<file path="src/rtl/mux16b_pkg.sv">
// -----------------------------------------------------------------------------
// mux16b_pkg
// Shared definitions for the 16-bit 8:1 word multiplexer slice.
//   WORD_W        : native datapath word width
//   word_t        : one datapath word
//   SEL_I0..I7    : select encodings {S2,S1,S0} for each data input
//   sel_onehot()  : 3-bit select -> 8-bit one-hot
// -----------------------------------------------------------------------------
package mux16b_pkg;

   localparam int WORD_W = 16;

   typedef logic [WORD_W-1:0] word_t;

   localparam logic [2:0] SEL_I0 = 3'd0;
   localparam logic [2:0] SEL_I1 = 3'd1;
   localparam logic [2:0] SEL_I2 = 3'd2;
   localparam logic [2:0] SEL_I3 = 3'd3;
   localparam logic [2:0] SEL_I4 = 3'd4;
   localparam logic [2:0] SEL_I5 = 3'd5;
   localparam logic [2:0] SEL_I6 = 3'd6;
   localparam logic [2:0] SEL_I7 = 3'd7;

   function automatic logic [7:0] sel_onehot(input logic [2:0] sel);
      sel_onehot = 8'h01 << sel;
   endfunction

endpackage

</file>
<file path="src/rtl/mux16b_2to1.sv">
// -----------------------------------------------------------------------------
// mux16b_2to1
// WIDTH-wide 2:1 multiplexer, the leaf cell of the 8:1 tree.
//   d0 : selected when s = 0
//   d1 : selected when s = 1
//   s  : select
//   y  : selected word (combinational)
// -----------------------------------------------------------------------------
module mux16b_2to1
   import mux16b_pkg::*;
#(
   parameter int WIDTH = WORD_W
) (
   input  logic [WIDTH-1:0] d0,
   input  logic [WIDTH-1:0] d1,
   input  logic             s,
   output logic [WIDTH-1:0] y
);

   assign y = s ? d1 : d0;

endmodule

</file>
<file path="src/rtl/mux16b_8to1_sync.sv">
// -----------------------------------------------------------------------------
// mux16b_8to1_sync
// 8-input word multiplexer with a combinational output and a registered copy.
//   clk      : system clock, rising edge
//   rst      : synchronous active-high reset, clears registered outputs only
//   I0..I7   : data inputs, I[k] selected when {S2,S1,S0} = k
//   S0/S1/S2 : select bits, S0 is the LSB
//   Y        : combinational selected word
//   Y_q      : Y registered one clock later
//   sel_oh   : registered one-hot of the select, aligned with Y_q
//              (only present when MUX_SEL_ONEHOT_EN is defined)
// Build option: MUX_SEL_ONEHOT_EN
// -----------------------------------------------------------------------------
module mux16b_8to1_sync
   import mux16b_pkg::*;
#(
   parameter int WIDTH = WORD_W
) (
   input  logic             clk,
   input  logic             rst,
   input  logic [WIDTH-1:0] I0,
   input  logic [WIDTH-1:0] I1,
   input  logic [WIDTH-1:0] I2,
   input  logic [WIDTH-1:0] I3,
   input  logic [WIDTH-1:0] I4,
   input  logic [WIDTH-1:0] I5,
   input  logic [WIDTH-1:0] I6,
   input  logic [WIDTH-1:0] I7,
   input  logic             S0,
   input  logic             S1,
   input  logic             S2,
   output logic [WIDTH-1:0] Y,
   output logic [WIDTH-1:0] Y_q
`ifdef MUX_SEL_ONEHOT_EN
   ,
   output logic [7:0]       sel_oh
`endif
);

   // Tree levels: 8 leaves -> 4 -> 2 -> 1. S0 resolves adjacent pairs,
   // S1 pairs of pairs, S2 picks the half at the root.
   logic [7:0][WIDTH-1:0] din;
   logic [3:0][WIDTH-1:0] lvl1;
   logic [1:0][WIDTH-1:0] lvl2;

   assign din = {I7, I6, I5, I4, I3, I2, I1, I0};

   genvar g;
   for (g = 0; g < 4; g++) begin : g_leaf
      mux16b_2to1 #(.WIDTH(WIDTH)) u_mux (
         .d0 (din[2*g]),
         .d1 (din[2*g+1]),
         .s  (S0),
         .y  (lvl1[g])
      );
   end

   for (g = 0; g < 2; g++) begin : g_mid
      mux16b_2to1 #(.WIDTH(WIDTH)) u_mux (
         .d0 (lvl1[2*g]),
         .d1 (lvl1[2*g+1]),
         .s  (S1),
         .y  (lvl2[g])
      );
   end

   mux16b_2to1 #(.WIDTH(WIDTH)) u_root (
      .d0 (lvl2[0]),
      .d1 (lvl2[1]),
      .s  (S2),
      .y  (Y)
   );

   // Registered copy; only edge-time values are captured, so any
   // mid-cycle glitch on the tree never reaches Y_q.
   always_ff @(posedge clk) begin
      if (rst) Y_q <= '0;
      else     Y_q <= Y;
   end

`ifdef MUX_SEL_ONEHOT_EN
   always_ff @(posedge clk) begin
      if (rst) sel_oh <= 8'h00;
      else     sel_oh <= sel_onehot({S2, S1, S0});
   end
`endif

endmodule

</file>
<file path="config.mk">
export PLATFORM = asap7
export DESIGN_NAME = mux16b_8to1_sync
export DESIGN_NICKNAME = d
export VERILOG_FILES = /design/src/rtl/mux16b_pkg.sv /design/src/rtl/mux16b_2to1.sv /design/src/rtl/mux16b_8to1_sync.sv
export SDC_FILE = /design/constraint.sdc
export NUM_CORES = 1
export LEC_CHECK = 0
export ABC_AREA = 1
export BUFFER_PORTS_ARGS = -buffer_cell BUFx2_ASAP7_75t_R
export CAP_MARGIN = 20
export CORE_AREA = 1.5 1.5 10.6 10.8
export CORNER = BC
export DETAILED_ROUTE_END_ITERATION = 8
export DIE_AREA = 0 0 12.1 12.3
export PLACE_DENSITY_LB_ADDON = 0.05
export REMOVE_ABC_BUFFERS = 1
export SYNTH_ARGS = -nofsm -noshare
export SYNTH_HDL_FRONTEND = slang
export SYNTH_SLANG_ARGS = --single-unit
</file>
<file path="constraint.sdc">
# times in ps, capacitances in fF
create_clock -name clk -period 150 [get_ports clk]
set_clock_uncertainty 20 [all_clocks]
set_input_delay 22.5 -clock clk [delete_from_list [all_inputs] [get_ports clk]]
set_output_delay 22.5 -clock clk [all_outputs]
set_load 0.5 [all_outputs]
</file>
Yosys cells after proc, flatten, opt, wreduce, memory -nomap -nowiden
Index checks and enable logic that the tools add are counted.

word-level totals
  input bits = 133
  bits in read-only memories = 0
  flip-flop bits (word level) = 16
  word-level logic and storage cells = 8
  latch bits = 0
  RAM bits = 0
  memories kept = 0

operators by class
  equality and inequality tests = 0
  reductions and logical operators = 0
  shift operators = 0
  add/sub/neg operators = 0
  bitwise gates (word level) = 0
  divide/modulo/power cells = 0
  mux-type cells = 7
  $lt $le $gt $ge = 0
  $mul = 0

operator list
  cell                number
  16-bit two-way mux  7

Logic depth before layout (Yosys ltp)
Gate-level depths: netlist (run 1).

  depth after elaboration = 3
  mapped depth = 7
  depth with buffers taken out = 5

Cells and area by module
From an unflattened synthesis (run 1), not the netlist that was laid out.

unflattened totals
  cell total of the unflattened synthesis = 430
  area total of the unflattened synthesis = 52.036 um2

modules (own cells, without submodules)
  module            cells an instance  times used  area an instance (um2)
  mux16b_2to1       52                 7           6.226
  mux16b_8to1_sync  66                 1           8.456

Least setup slack after synthesis (run 1)
No wires, ideal clock.

  path type = in2out
  from = input port S1
  to = output port Y[0]
  buffers on the path = 2
  path slack = 4.2 ps
  arrival time = 103.3 ps
  cell stages on the path = 7
  path through = BUFx6f > INVx5 > BUFx12f > OAI21x1 > NOR2x1 > OAI21x1 > NAND2x1

on the way
  cells in the longest elaborated chain, start to end = 2
  elaborated cells on any way between the ends = 3
  classes of those cells = mux (3)

ends and longest elaborated chain
  element               line                    text
  start, declared       mux16b_8to1_sync.sv:30  input logic S1,
  16-bit two-way mux    mux16b_2to1.sv:20       assign y = s ? d1 : d0;
  16-bit two-way mux *  mux16b_2to1.sv:20
  end, declared         mux16b_8to1_sync.sv:32  output logic [WIDTH-1:0] Y,

Every way passes the cells marked *; elsewhere a longest branch is shown, timed or not.

Worst setup path in the final report (run 1)
  from = input port S0
  to = output port Y[9]

on the way
  cells in the longest elaborated chain, start to end = 3
  elaborated cells on any way between the ends = 7
  classes of those cells = mux (7)

ends and longest elaborated chain
  element                           line                    text
  start, declared                   mux16b_8to1_sync.sv:29  input logic S0,
  16-bit two-way mux (2 in series)  mux16b_2to1.sv:20
  16-bit two-way mux *              mux16b_2to1.sv:20

Marked as above.

==> results by group, run 1 <==
Critical path
  • CP Cell Sequence: BUFx12f -> BUFx12f -> BUFx12f -> OAI21x1 -> NOR2x1 -> OAI21x1 -> NAND2x1 -> BUFx3
  • Crit path largest cell delay: 16 ps
  • CP Class: input pin to primary output
  • Startpoint class of the critical path: input pin
  • CP arrival: 126 ps
  • CP required: 108 ps
  • CP Capture Type: primary output
  • Worst-path fanout max: 7
  • Largest delay contributor family on the critical path: buffers and inverters
  • CP Buf/Inv Count: 4
  • Slowest CP cell: BUFx12f
  • Crit path top cell by count: BUFx12f

Place
  • Placed insts: 588
  • GP Congestion: 0.5222
  • Buffers on Ports: 164
  • Hpwl dp: 915.8 um
  • Post-DP Area: 52.40 um2

STA
  • Finish-stage setup viols: 16
  • Time the worst path needs with I/O delays and setup: 168.2 ps
  • Worst hold slack: 9.075 ps
  • RSZ-0062 raised after global routing: yes
  • Slew @ Worst Pin: 84.56 ps
  • Slew margin rel.: 73.58%
  • Final Worst Setup Slack: -18.20 ps
  • Slew Limit Fails: 0
  • FMAX: 5945 MHz
  • Final period utilization: 112.1%
  • Fin. Hold Viols: 0

Synthesis
  • Sequential area share after synthesis: 13.34%
  • Yosys top cell area share: 32.03%
  • Syn Area/Cell: 0.1106 um2
  • Complex-gate fraction of the synthesized area: 37.36%
  • Ranking of synthesized cells by area: NOR2x1, OAI21x1, DFFHQNx1
  • XOR/XNOR share of the synthesized area: 0%
  • Cells after Synth: 316
  • Distinct cells, synth: 14
  • Leading area contributor after synthesis: NOR2x1
  • Post-synthesis simple-gate area fraction: 36.03%
  • Synth Warn #: 1
  • Mapped Area: 34.96 um2
  • Post-synthesis register bit count: 16
  • Area share of fa/ha/maj cells after synthesis: 0%
  • Combinational family with the most area after synthesis: compound AO/OA/AOI/OAI gates

Routing
  • Final ANT Viol Nets: 0
  • Final WL: 1053 um
  • M3 routed WL: 448 um
  • M4 routed WL: 116 um
  • Routed via count: 3480
  • Routed length on M2: 360 um
  • Detailed Route Iter0 Violations: 18
  • Routed len/inst: 1.740 um
  • Vias per inst: 5.752
  • Post-route DRC: 0
  • First drt pass iteration count: 2

Cells and area
  • Final net count: 672
  • Final cell count without fillers: 605
  • Share of cells above drive strength 1: 46.37%
  • Regs by FF count: Y_q x16
  • Commonest non-fill, non-tap cell in the layout: BUFx2
  • N_diodes: 0
  • Fill cells: 518
  • Biggest register: Y_q
  • Growth of design area from synthesis to finish: 64.22%
  • Most frequent cells in the layout: BUFx2, NOR2x1, OAI21x1
  • Max FFs per register: 16
  • Design Area, Final: 57.42 um2

Clocking
  • Clk sinks: 16
  • Clock-pin slew on the worst setup and hold paths: 22 ps
  • H-tree levels: 1
  • Maximum root-to-sink buffer count: 2
  • Total CTS buffers: 3
  • CTS tree: done
  • CTS root buf: BUFx2

Global routing
  • Grt total ovfl: 0
  • Largest net degree at the start of global routing: 18
  • Vias in the first global route: 3658
  • Tot GR Track Use: 8.655%
  • First-pass GRT wire length: 1666 um

Hold path
  • Tightest Hold Check Type: input pin to flip-flop
  • WHS Path Cells: 3
  • WHS Endpoint: Y_q[12]
  • HP Start: rst

Floorplan
  • CORE AREA: 83.28 um2
  • Die span in y: 12.30 um
  • Die width: 12.10 um
  • Rows: 34
  • Initial Utilization: 41.98%
  • Io pins: 165
  • Die area: 148.8 um2

Status
  • Failing checks: negative setup slack
  • Status: finished, violations left

Power
  • LEAKAGE: 35.62 nW
  • VDD IR-drop max: 4463 uV
  • PD cells: 13100 mW/mm2

Job
  • Max Cap Violations: 0
==> cells by family after synthesis <==
group / after synthesis
compound gates: 112
flops: 16
buf+inv: 44
simple gates: 144
==> per-layer routing <==
layer  vias to the layer above  part of all wire [%]  GRT usage, %
M1                        1458                     -             -
M2                        1688                    34         16.72
M3                         236                    43         16.30
M4                          98                    11         4.182
M5                           0                    12         5.429
M6                           0                     0             0
M7                           -                     0             0
==> repair_timing <==
action	4_1_cts	5_1_grt
setup buffers	3	8
setup endpoints to repair	16	16
gates cloned	2	0
pin swaps	36	40
hold buffers	1	0
hold endpoints to repair	7	0
gates resized for setup	54	9
==> where the power goes <==
group	leakage [nW]	internal, mW	switching (mW)
registers	2.57	0.175	0.00364
logic	32.9	0.268	0.224
clock network	0.130	0.0274	0.0530
total	35.6	0.471	0.281
==> worst max-delay path by stage <==
stage | startpoint | slack (ps) | cells after the start | endpoint
floorplan | S0 | -35 | 5 | Y[0]
CTS | S0 | -16 | 8 | Y[4]
detailed placement | S0 | -27 | 8 | Y[9]
finish | S0 | -18 | 8 | Y[9]
global placement | S0 | -27 | 8 | Y[4]
global route | S0 | -23 | 8 | Y[13]
==> Yosys cell counts (all sizes together) <==
| cell type | count |
|---|---|
| NOR2 | 128 |
| OAI21 | 96 |
| BUF | 25 |
| INV | 19 |
| AOI21 | 16 |
| DFFHQN | 16 |
| NAND2 | 16 |
==> cell type report <==
cell class | instances | area [um2] | share of cell area [%]
Multi-Input combinational cell | 256 | 25.66 | 44.69
Timing Repair Buffer | 243 | 23.90 | 41.62
Sequential cell | 16 | 4.666 | 8.126
Tap cell | 68 | 1.983 | 3.454
Inverter | 19 | 0.9914 | 1.727
Clock buffer | 3 | 0.2187 | 0.3809
==> stage by stage <==
stage | worst slack (ps) | TNS (ps) | utilization, % | total power, mW
after floorplan | -34.62 | -940.3 | - | 0.3661
after global placement | -26.69 | -644.6 | 62.92 | 0.6160
after detailed placement | -27.20 | -670.7 | 62.92 | 0.6191
after CTS | -16.03 | -233.0 | 67.45 | 0.7412
after global routing | -23.04 | -328.0 | 68.94 | 0.7823
final | -18.20 | -264.3 | 68.94 | 0.7519
(Power assumes the default switching activity.)
==> run 2: changes to the inputs <==
--- a/config.mk
+++ b/config.mk
@@ -13,7 +13,6 @@
 export DETAILED_ROUTE_END_ITERATION = 8
 export DIE_AREA = 0 0 12.1 12.3
 export PLACE_DENSITY_LB_ADDON = 0.05
-export REMOVE_ABC_BUFFERS = 1
 export SYNTH_ARGS = -nofsm -noshare
 export SYNTH_HDL_FRONTEND = slang
 export SYNTH_SLANG_ARGS = --single-unit
==> run 2 against run 1 <==
  * The flow still finishes with violations (negative setup slack)
  * Clock power is 27% higher
  * First-iteration DRC count is 22% lower
  * Fmax is 1.9% higher
  * Combinational power is 1% lower
  * Utilization is 0.10 points higher
  * Global-route usage is 0.88 points higher
  * Clock-buffer cell count is 1 higher
  * Flip-flop and latch count stayed put
  * Critical endpoint is now Y[2]
  * Highest routed layer unchanged
==> results by group, run 2 (same netlist as run 1, synthesis figures left out) <==
Routing
  • First drt pass iteration count: 2
  • Routed via count: 3628
  • Detailed Route Iter0 Violations: 14
  • Routed len/inst: 1.898 um
  • Vias per inst: 5.948
  • Final WL: 1158 um
  • Final ANT Viol Nets: 0
  • Post-route DRC: 0

Place
  • Worst slack, placed: -40.82 ps
  • GP Congestion: 0.5431
  • Hpwl dp: 909.9 um
  • Buffers on Ports: 164

Cells and area
  • Share of cells above drive strength 1: 48.89%
  • Most frequent cells in the layout: BUFx2, NOR2x1, OAI21x1
  • Final net count: 676
  • N_diodes: 0
  • Biggest register: Y_q
  • Fill cells: 496
  • Growth of design area from synthesis to finish: 64.47%
  • Regs by FF count: Y_q x16
  • Max FFs per register: 16
  • Commonest non-fill, non-tap cell in the layout: BUFx2

Critical path
  • CP required: 108 ps
  • Largest delay contributor family on the critical path: buffers and inverters
  • CP Class: input pin to primary output
  • Worst-path fanout max: 11
  • CP Cell Sequence: BUFx12f -> BUFx12f -> OAI21x1 -> NOR2x1 -> OAI21x1 -> NAND2x1 -> BUFx3
  • CP Capture Type: primary output
  • CP Buf/Inv Count: 3
  • Slowest CP cell: BUFx12f
  • Startpoint class of the critical path: input pin
  • CP arrival: 123 ps
  • Crit path largest cell delay: 17 ps

Global routing
  • Grt total ovfl: 0
  • Largest net degree at the start of global routing: 17
  • First-pass GRT wire length: 1816 um
  • Tot GR Track Use: 9.538%
  • Vias in the first global route: 3741

Clocking
  • Clk sinks: 16
  • Total CTS buffers: 3
  • Maximum root-to-sink buffer count: 2
  • H-tree levels: 1
  • Clock-pin slew on the worst setup and hold paths: 25 ps
  • CTS tree: done
  • CTS root buf: BUFx2

STA
  • Finish-stage setup viols: 16
  • Slew margin rel.: 73.29%
  • Slew @ Worst Pin: 85.47 ps
  • FMAX: 6056 MHz
  • Time the worst path needs with I/O delays and setup: 165.1 ps
  • Final Worst Setup Slack: -15.12 ps
  • Slew Limit Fails: 0
  • Fin. Hold Viols: 0
  • Final period utilization: 110.1%
  • RSZ-0062 raised after global routing: yes

Power
  • LEAKAGE: 34.97 nW
  • PD cells: 13370 mW/mm2
  • Tot Pwr: 0.7690 mW
  • VDD IR-drop max: 3608 uV

Synthesis
  • Syn Nets: 449

Floorplan
  • CORE AREA: 83.28 um2
  • Io pins: 165
  • Initial Utilization: 41.98%
  • Die width: 12.10 um
  • Rows: 34
  • Die area: 148.8 um2
  • Die span in y: 12.30 um

Hold path
  • Tightest Hold Check Type: input pin to flip-flop

Status
  • Failing checks: negative setup slack
  • Status: finished, violations left

Job
  • Max Cap Violations: 0
## run 2: cell count changes in the layout (fill, tap and decap cells not counted), moves of 2 or more
cell     before  now
BUFx12f      24   16
BUFx2       150  169
BUFx3        62   43
BUFx4f        0    5
BUFx6f       10   16
INVx8         0    2
NOR2x1      128  117
NOR2x2        0   11
## run 2: area by class of cell
type | count | area (um2) | area share, %
Multi-Input combinational cell | 256 | 26.30 | 45.74
Timing Repair Buffer | 245 | 22.86 | 39.76
Sequential cell | 16 | 4.666 | 8.114
Tap cell | 68 | 1.983 | 3.448
Inverter | 19 | 1.094 | 1.902
Clock buffer | 4 | 0.3353 | 0.5832
Timing Repair inverter | 2 | 0.2624 | 0.4564
## run 2: per-stage QoR
stage	instances	util, %	area (um2)	hold slack [ps]	TNS (ps)
after floorplan	316	-	34.96	17.29	0
after global placement	572	60.33	50.24	35.21	-904.5
after detailed placement	572	60.33	50.24	35.93	-970.1
after CTS	608	68.28	56.86	0.2107	-191.0
after global routing	610	69.05	57.50	7.553	-274.8
final	610	69.05	57.50	7.683	-201.5
## run 2: worst paths after layout
path / startpoint / cells past startpoint / to / slack, ps
setup / recovery: S0 / 7 / Y[2] / -15
hold / removal: rst / 3 / Y_q[10] / 8
## run 2: power breakdown
part / switching (mW) / internal (mW) / total (mW) / leakage, nW
combinational: 0.232 / 0.256 / 0.488 / 32.2
sequential: 0.00365 / 0.175 / 0.179 / 2.57
clock: 0.0588 / 0.0432 / 0.102 / 0.217
total: 0.295 / 0.474 / 0.769 / 35.0
## run 2: repair_timing
action | CTS | global route
resized for setup | 82 | 11
setup endpoints to repair | 16 | 16
gates cloned | 15 | 0
hold buffers | 10 | 0
setup buffers | 7 | 2
pin swaps | 27 | 12
endpoints found under the hold margin | 16 | 0
## run 2: per-layer routing
layer	global-route usage (%)	routed length, um	up-vias
M1	-	-	1467
M2	18.91	408	1807
M3	17.95	496	269
M4	5.056	143	85
M5	4.958	109	0
M6	0	0	0
M7	0	0	-
## run 2: tightest hold or removal path, delay by kind of cell
| kind | cells | cell delay [ps] |
|---|---|---|
| AOI/OAI and AO/OA | 1 | 10 |
| buffers and inverters | 2 | 41 |
